$ cat src/rtl/cpu_pkg.sv
// Shared CPU constants and types: instruction width, halt opcode, fetch FSM states.
// Decode imports this package for the same opcode constants.
package cpu_pkg;

    localparam int INSTR_W = 32;
    localparam logic [5:0] OP_HALT = 6'b111111;

    typedef enum logic {
        RUN  = 1'b0,
        HALT = 1'b1
    } fetch_state_t;

    function automatic logic is_halt(input logic [INSTR_W-1:0] word);
        return word[31:26] == OP_HALT;
    endfunction

endpackage

$ cat src/rtl/instr_fetch_unit_if.sv
// Fetch-stage bus: run/stall/redirect controls, instruction-memory load port,
// and the fetched-instruction outputs presented to decode.
interface instr_fetch_unit_if #(
    parameter int IMEM_DEPTH = 64,
    parameter int AW         = $clog2(IMEM_DEPTH)
);
    import cpu_pkg::*;

    logic               en;
    logic               stall;
    logic               branch_taken;
    logic [31:0]        branch_target;
    logic               imem_we;
    logic [AW-1:0]      imem_waddr;
    logic [INSTR_W-1:0] imem_wdata;
    logic [INSTR_W-1:0] instr;
    logic               instr_valid;
    logic [31:0]        pc_out;
    logic [31:0]        pc_plus4;
    logic               halted;

    // master: the control/decode side driving the fetch unit
    modport master (
        output en, stall, branch_taken, branch_target,
        output imem_we, imem_waddr, imem_wdata,
        input  instr, instr_valid, pc_out, pc_plus4, halted
    );

    modport slave (
        input  en, stall, branch_taken, branch_target,
        input  imem_we, imem_waddr, imem_wdata,
        output instr, instr_valid, pc_out, pc_plus4, halted
    );

endinterface

$ cat src/rtl/instr_rom.sv
// Writable instruction store: synchronous write, combinational read.
// No reset on the array so a loaded program survives a core reset.
module instr_rom
    import cpu_pkg::*;
#(
    parameter int DEPTH = 64,
    parameter int AW    = $clog2(DEPTH)
) (
    input  logic               clk,
    input  logic               we,
    input  logic [AW-1:0]      waddr,
    input  logic [INSTR_W-1:0] wdata,
    input  logic [AW-1:0]      raddr,
    output logic [INSTR_W-1:0] rdata
);

    logic [INSTR_W-1:0] mem [DEPTH];

    always_ff @(posedge clk) begin
        if (we) mem[waddr] <= wdata;
    end

    // A write and a fetch to the same word on one edge sees the old word.
    assign rdata = mem[raddr];

endmodule

$ cat src/rtl/instr_fetch_unit.sv
// Fetch stage: PC register, RUN/HALT state, registered instruction/pc outputs.
// Redirect beats stall and inserts one bubble; a fetched halt opcode parks the unit until reset.
module instr_fetch_unit
    import cpu_pkg::*;
#(
    parameter int          IMEM_DEPTH = 64,
    parameter logic [31:0] RESET_PC   = 32'h0000_0000
) (
    input  logic              clk,
    input  logic              rst,
    instr_fetch_unit_if.slave bus
);

    localparam int AW = $clog2(IMEM_DEPTH);

    fetch_state_t       state;
    logic [31:0]        pc;
    logic [INSTR_W-1:0] instr_q;
    logic [31:0]        pc_out_q;
    logic               valid_q;
    logic [INSTR_W-1:0] rdata;
    logic [31:0]        redirect_pc;

    instr_rom #(.DEPTH(IMEM_DEPTH)) u_rom (
        .clk   (clk),
        .we    (bus.imem_we),
        .waddr (bus.imem_waddr),
        .wdata (bus.imem_wdata),
        .raddr (pc[AW+1:2]),
        .rdata (rdata)
    );

    assign redirect_pc = bus.branch_target & ~32'h3;

    always_ff @(posedge clk or negedge rst) begin
        if (!rst) begin
            state    <= RUN;
            pc       <= RESET_PC;
            instr_q  <= '0;
            pc_out_q <= RESET_PC;
            valid_q  <= 1'b0;
        end else if (bus.en) begin
            unique case (state)
                RUN: begin
                    if (bus.branch_taken) begin
                        pc      <= redirect_pc;
                        valid_q <= 1'b0;
                    end else if (!bus.stall) begin
                        instr_q  <= rdata;
                        pc_out_q <= pc;
                        valid_q  <= 1'b1;
                        pc       <= pc + 32'd4;
                        // The halt word itself is still handed to decode.
                        if (is_halt(rdata)) state <= HALT;
                    end
                end
                HALT: begin
                    if (!bus.stall) valid_q <= 1'b0;
                end
            endcase
        end
    end

    assign bus.instr       = instr_q;
    assign bus.instr_valid = valid_q;
    assign bus.pc_out      = pc_out_q;
    assign bus.pc_plus4    = pc_out_q + 32'd4;
    assign bus.halted      = (state == HALT);

endmodule

$ cat src/flat_wrapper.sv
// flat-port wrapper written by rule: the top's interface ports become plain ports
module instr_fetch_unit_flat import cpu_pkg::*;
#(
    parameter int          IMEM_DEPTH = 64,
    parameter logic [31:0] RESET_PC   = 32'h0000_0000
)
  (clk, rst, bus_en, bus_stall, bus_branch_taken, bus_branch_target, bus_imem_we, bus_imem_waddr, bus_imem_wdata, bus_instr, bus_instr_valid, bus_pc_out, bus_pc_plus4, bus_halted);
  instr_fetch_unit_if #(.IMEM_DEPTH(IMEM_DEPTH)) bus_i ();
  input  logic clk;
  input  logic rst;
  input wire logic [$bits(bus_i.en)-1:0] bus_en;
  input wire logic [$bits(bus_i.stall)-1:0] bus_stall;
  input wire logic [$bits(bus_i.branch_taken)-1:0] bus_branch_taken;
  input wire logic [$bits(bus_i.branch_target)-1:0] bus_branch_target;
  input wire logic [$bits(bus_i.imem_we)-1:0] bus_imem_we;
  input wire logic [$bits(bus_i.imem_waddr)-1:0] bus_imem_waddr;
  input wire logic [$bits(bus_i.imem_wdata)-1:0] bus_imem_wdata;
  output wire logic [$bits(bus_i.instr)-1:0] bus_instr;
  output wire logic [$bits(bus_i.instr_valid)-1:0] bus_instr_valid;
  output wire logic [$bits(bus_i.pc_out)-1:0] bus_pc_out;
  output wire logic [$bits(bus_i.pc_plus4)-1:0] bus_pc_plus4;
  output wire logic [$bits(bus_i.halted)-1:0] bus_halted;
  assign bus_i.en = bus_en;
  assign bus_i.stall = bus_stall;
  assign bus_i.branch_taken = bus_branch_taken;
  assign bus_i.branch_target = bus_branch_target;
  assign bus_i.imem_we = bus_imem_we;
  assign bus_i.imem_waddr = bus_imem_waddr;
  assign bus_i.imem_wdata = bus_imem_wdata;
  assign bus_instr = bus_i.instr;
  assign bus_instr_valid = bus_i.instr_valid;
  assign bus_pc_out = bus_i.pc_out;
  assign bus_pc_plus4 = bus_i.pc_plus4;
  assign bus_halted = bus_i.halted;
  instr_fetch_unit #(.IMEM_DEPTH(IMEM_DEPTH), .RESET_PC(RESET_PC)) u_core (.clk(clk), .rst(rst), .bus(bus_i));
endmodule
$ cat config.mk
export PLATFORM = ihp-sg13g2
export DESIGN_NAME = instr_fetch_unit_flat
export DESIGN_NICKNAME = d
export VERILOG_FILES = /design/src/rtl/cpu_pkg.sv /design/src/rtl/instr_fetch_unit_if.sv /design/src/rtl/instr_rom.sv /design/src/rtl/instr_fetch_unit.sv /design/src/flat_wrapper.sv
export SDC_FILE = /design/constraint.sdc
export NUM_CORES = 2
export LEC_CHECK = 0
export ABC_AREA = 1
export BUFFER_PORTS_ARGS = -buffer_cell sg13g2_buf_4
export CELL_PAD_IN_SITES_DETAIL_PLACEMENT = 1
export CELL_PAD_IN_SITES_GLOBAL_PLACEMENT = 1
export CORE_MARGIN = 20
export CORE_UTILIZATION = 50
export CTS_CLUSTER_DIAMETER = 30
export DETAILED_ROUTE_END_ITERATION = 10
export GPL_TIMING_DRIVEN = 0
export HOLD_SLACK_MARGIN = 0.02
export PLACE_DENSITY_LB_ADDON = 0.1
export SYNTH_ARGS = -nofsm -noshare
export SYNTH_HDL_FRONTEND = slang
export SYNTH_SLANG_ARGS = --single-unit
$ cat constraint.sdc
create_clock -name clk -period 4.59 [get_ports clk]
set_input_delay 0.918 -clock clk [delete_from_list [all_inputs] [get_ports clk]]
set_output_delay 0.918 -clock clk [all_outputs]
set_load 0.02 [all_outputs]
==> flow_summary.yaml <==
global_routing:
  grt_pass1_vias: 107600
  antenna_found_initial: 37
  grt_max_degree: 17
  grt_overflow: 0
  grt_pass1_wl_mm: 1333
  grt_usage: 0.3198
sta:
  skew_ns: 0.02773
  drv_slew: 0
  relSlewSlack: 0.5725
  hold_viol: 0
  drv_fanout: 26
  setup_viol: 25
  hold_ws_ns: 0.2833
  finalSetupTns_ns: -5.874
  fmax_mhz: 199.7
  tightest_slew_ns: 1.072
  period_needed_ns: 5.007
  post-route-period-util: 1.091
  postLayoutSetupSlackWorst_ns: -0.4169
setup_path:
  critPathArrivalTime_ns: 5.37
  critPathKind: "register to register"
  cp_slowest_cell: "buf_1"
  cp_data_required_time_ns: 4.95
  cp_top_family: "buffers and inverters"
  path_cells: "buf_8, inv_1, buf_1, buf_1, buf_1, buf_1, buf_1, buf_1, nand3_1, a21oi_1, nor3_2, a22oi_1"
  path_buf_inv: 8
  max_stage_delay_ns: 0.82
  cp_max_fo: 9
  critPathLaunch: "u_core.pc[5]"
  cp-end-kind: "register"
  crit_path_frequent_cell: "buf_1"
  cp-start-kind: "register"
  r2r_start: "u_core.pc[5]"
routing:
  viasPerCell: 8.082
  vias: 126000
  drt_iter0_drc: 22850
  wl_per_cell_um: 70.89
  first_pass_iters: 6
  wl_mm: 1105
  drc: 0
  postRouteAntennaNets: 0
final_layout:
  drive_gt1_frac: 0.1006
  nets: 15140
  stdcell_count: 15590
  area_growth_pct: 36.89
floorplanning:
  core_um2: 358300
  die_h_um: 640.5
  row_count: 158
  io_pins: 174
  die_width_um: 640.5
  well_tap_count: 0
  die-area_um2: 410300
  start_util: 0.5032
clocking:
  h-tree-depth: 7
  cts_tree: "done"
  clockBufferDepth: 4
  clockRootBuffer: "buf_16"
  cts.sinks: 2142
  cts_inserted_buffers: 764
  cts_hold_buffers: 0
  insertion_delay_ns: 0.53
  path_clk_slew_ns: 0.02
yosys:
  synth_top_area_cell: "dfrbpq_1"
  synth-seq-area-share: 0.5820
  yosys-top-cells-area: "dfrbpq_1 (58%), o21ai_1 (12%), nand2_1 (9.8%)"
  syn_area_per_cell_um2: 16.39
  syn_area_um2: 180300
  synth_cells: 11000
  ys_seq_elements: 2142
  synth_top_area_frac: 0.5820
  ys_types: 37
  synth-warning-count: 1
hold_path:
  min-delay-path-class: "register to register"
  min_from: "u_core.u_rom.mem[20][10]"
placed_design:
  place.gp.congestion: 0.6282
  detailed_place_hpwl_mm: 796.2
  place_inst: 14290
  port_buffers: 161
power_and_ir_drop:
  p_int_mw: 56.12
  switching_share: 0.2013
  p_switching_mw: 14.14
  finalPower_mw: 70.27
  p_comb_frac: 0.050
  p_seq_frac: 0.419
  p_per_area_nw_per_um2: 284.7
  p_clk_frac: 0.531
  ir_drop_mv: 9.727
  power_leakage_nw: 7197
status:
  violations: "fanout limit, setup timing"
  status: "complete, but fails checks"
run:
  cap_violations: 0
[per-stage QoR]
stage | util | area [um2] | worst slack [ns]
after global placement | 0.5512 | 197500 | -0.4587
after global routing | 0.6877 | 246400 | -0.1327
after detailed placement | 0.5731 | 205400 | -1.786
final | 0.6888 | 246800 | -0.4169
after CTS | 0.6867 | 246100 | -0.03977
after floorplan | - | 195200 | 1.243
[registers in the layout, summed over array words and instances (netlist names)]
| signal | count |
|---|---|
| u_core.u_rom.mem | 2048 |
| u_core.bus.instr | 32 |
| u_core.bus.pc_out | 30 |
| u_core.pc | 30 |
| u_core.bus.halted | 1 |
| u_core.bus.instr_valid | 1 |
[tightest hold or removal path: cells and delay by family (launching register included)]
| kind | cells | cell delay, ns |
|---|---|---|
| AND/OR/NAND/NOR | 1 | 0.04 |
| AO/OA/AOI/OAI | 1 | 0.04 |
| flip-flops | 1 | 0.17 |
[cells by family after synthesis]
kind of cell,count (synthesis),share of synthesized area
AO/OA/AOI/OAI,3150,0.1656
XOR/XNOR,37,0.002979
buffers and inverters,1297,0.05268
flip-flops,2142,0.5820
multiplexers,18,0.001811
other,2,0.00008051
AND/OR/NAND/NOR,4354,0.1948
[area by class of cell]
type	instances	area [um2]
clock buffers	882	37960
fillers	21910	111500
tie cells	2052	14890
flip-flops and latches	2142	104900
clock inverters	313	2052
inverters	167	919.9
plain buffers	1130	8722
repair buffers	1246	10870
diodes	102	555.2
multi-input cells	7559	65920
[path summary, 6_finish.rpt]
check	endpoint	slack (ns)	depth (start not counted)
worst max-delay path	u_core.bus.instr[13]	-0.42	12
worst min-delay path	u_core.u_rom.mem[20][10]	0.28	2
worst max register to register	u_core.bus.instr[13]	-0.42	12
worst min register to register	u_core.u_rom.mem[20][10]	0.28	2
max in group asynchronous	u_core.bus.pc_out[14]	2.11	7
min in group asynchronous	u_core.bus.instr[16]	0.88	2
[synth_stat cells]
cell type / number
nor2b_2: 3
inv_1: 162
nand2_2: 9
tielo: 1
nor2_1: 113
buf_2: 2
buf_1: 1101
inv_2: 5
nand2b_1: 813
nor4_1: 6
a221oi_1: 93
tiehi: 1
a21o_1: 83
nor3_2: 6
buf_4: 12
a21oi_1: 396
buf_16: 2
nor2_2: 3
nand2_1: 2424
o21ai_1: 2308
mux2_1: 18
a22oi_1: 270
nor2b_1: 15
nor4_2: 1
or2_1: 1
or3_1: 1
xor2_1: 10
nand4_1: 37
and2_1: 11
nor3_1: 41
xnor2_1: 27
nand3_1: 855
buf_8: 13
and3_1: 8
and4_1: 1
nand3b_1: 6
dfrbpq_1: 2142
[layer usage]
metal / part of all wire / vias up / global-route usage / wire length [um]
Metal1: - / 45730 / - / -
Metal2: 0.32 / 59170 / 0.5976 / 352200
Metal3: 0.38 / 17120 / 0.5085 / 425300
Metal4: 0.22 / 4007 / 0.1414 / 238000
Metal5: 0.081 / - / 0.04694 / 89880
[power groups by stage]
| stage | sequential, mW | clock, mW | combinational [mW] |
|---|---|---|---|
| 6_report | 29.4 | 37.3 | 3.54 |
| 5_1_grt | 29.4 | 37.5 | 3.65 |
| 4_1_cts | 29.2 | 36.1 | 3.08 |
| 3_5_place_dp | 29.3 | 0 | 2.91 |
| 3_3_place_gp | 29.2 | 0 | 2.59 |
| 2_1_floorplan | 29.0 | 0 | 1.98 |
[timing repair]
item / CTS / global route
hold endpoints to repair: 0 / 0
setup buffers: 2 / 4
pin swaps: 8 / 15
setup endpoints to repair: 30 / 24
gates resized for setup: 284 / 60
[placed cells by master, fill, tap and decap left out, drive strengths merged]
| cell | Yosys | final |
|---|---|---|
| nand3b | 6 | 6 |
| dfrbpq | 2142 | 2142 |
| tielo | 1 | 4 |
| nor2 | 116 | 116 |
| nor4 | 7 | 7 |
| and3 | 8 | 8 |
| a21oi | 396 | 396 |
| antennanp | 0 | 102 |
| xnor2 | 27 | 27 |
| and4 | 1 | 1 |
| nor3 | 47 | 47 |
| inv | 167 | 480 |
| a221oi | 93 | 93 |
| or3 | 1 | 1 |
| buf | 1130 | 3258 |
| tiehi | 1 | 2048 |
| xor2 | 10 | 10 |
| a21o | 83 | 83 |
| o21ai | 2308 | 2308 |
| nand2 | 2433 | 2433 |
| nand4 | 37 | 37 |
| mux2 | 18 | 18 |
| nand2b | 813 | 813 |
| or2 | 1 | 1 |
| a22oi | 270 | 270 |
| nor2b | 18 | 18 |
| and2 | 11 | 11 |
| nand3 | 855 | 855 |
(Power assumes the default switching activity.)
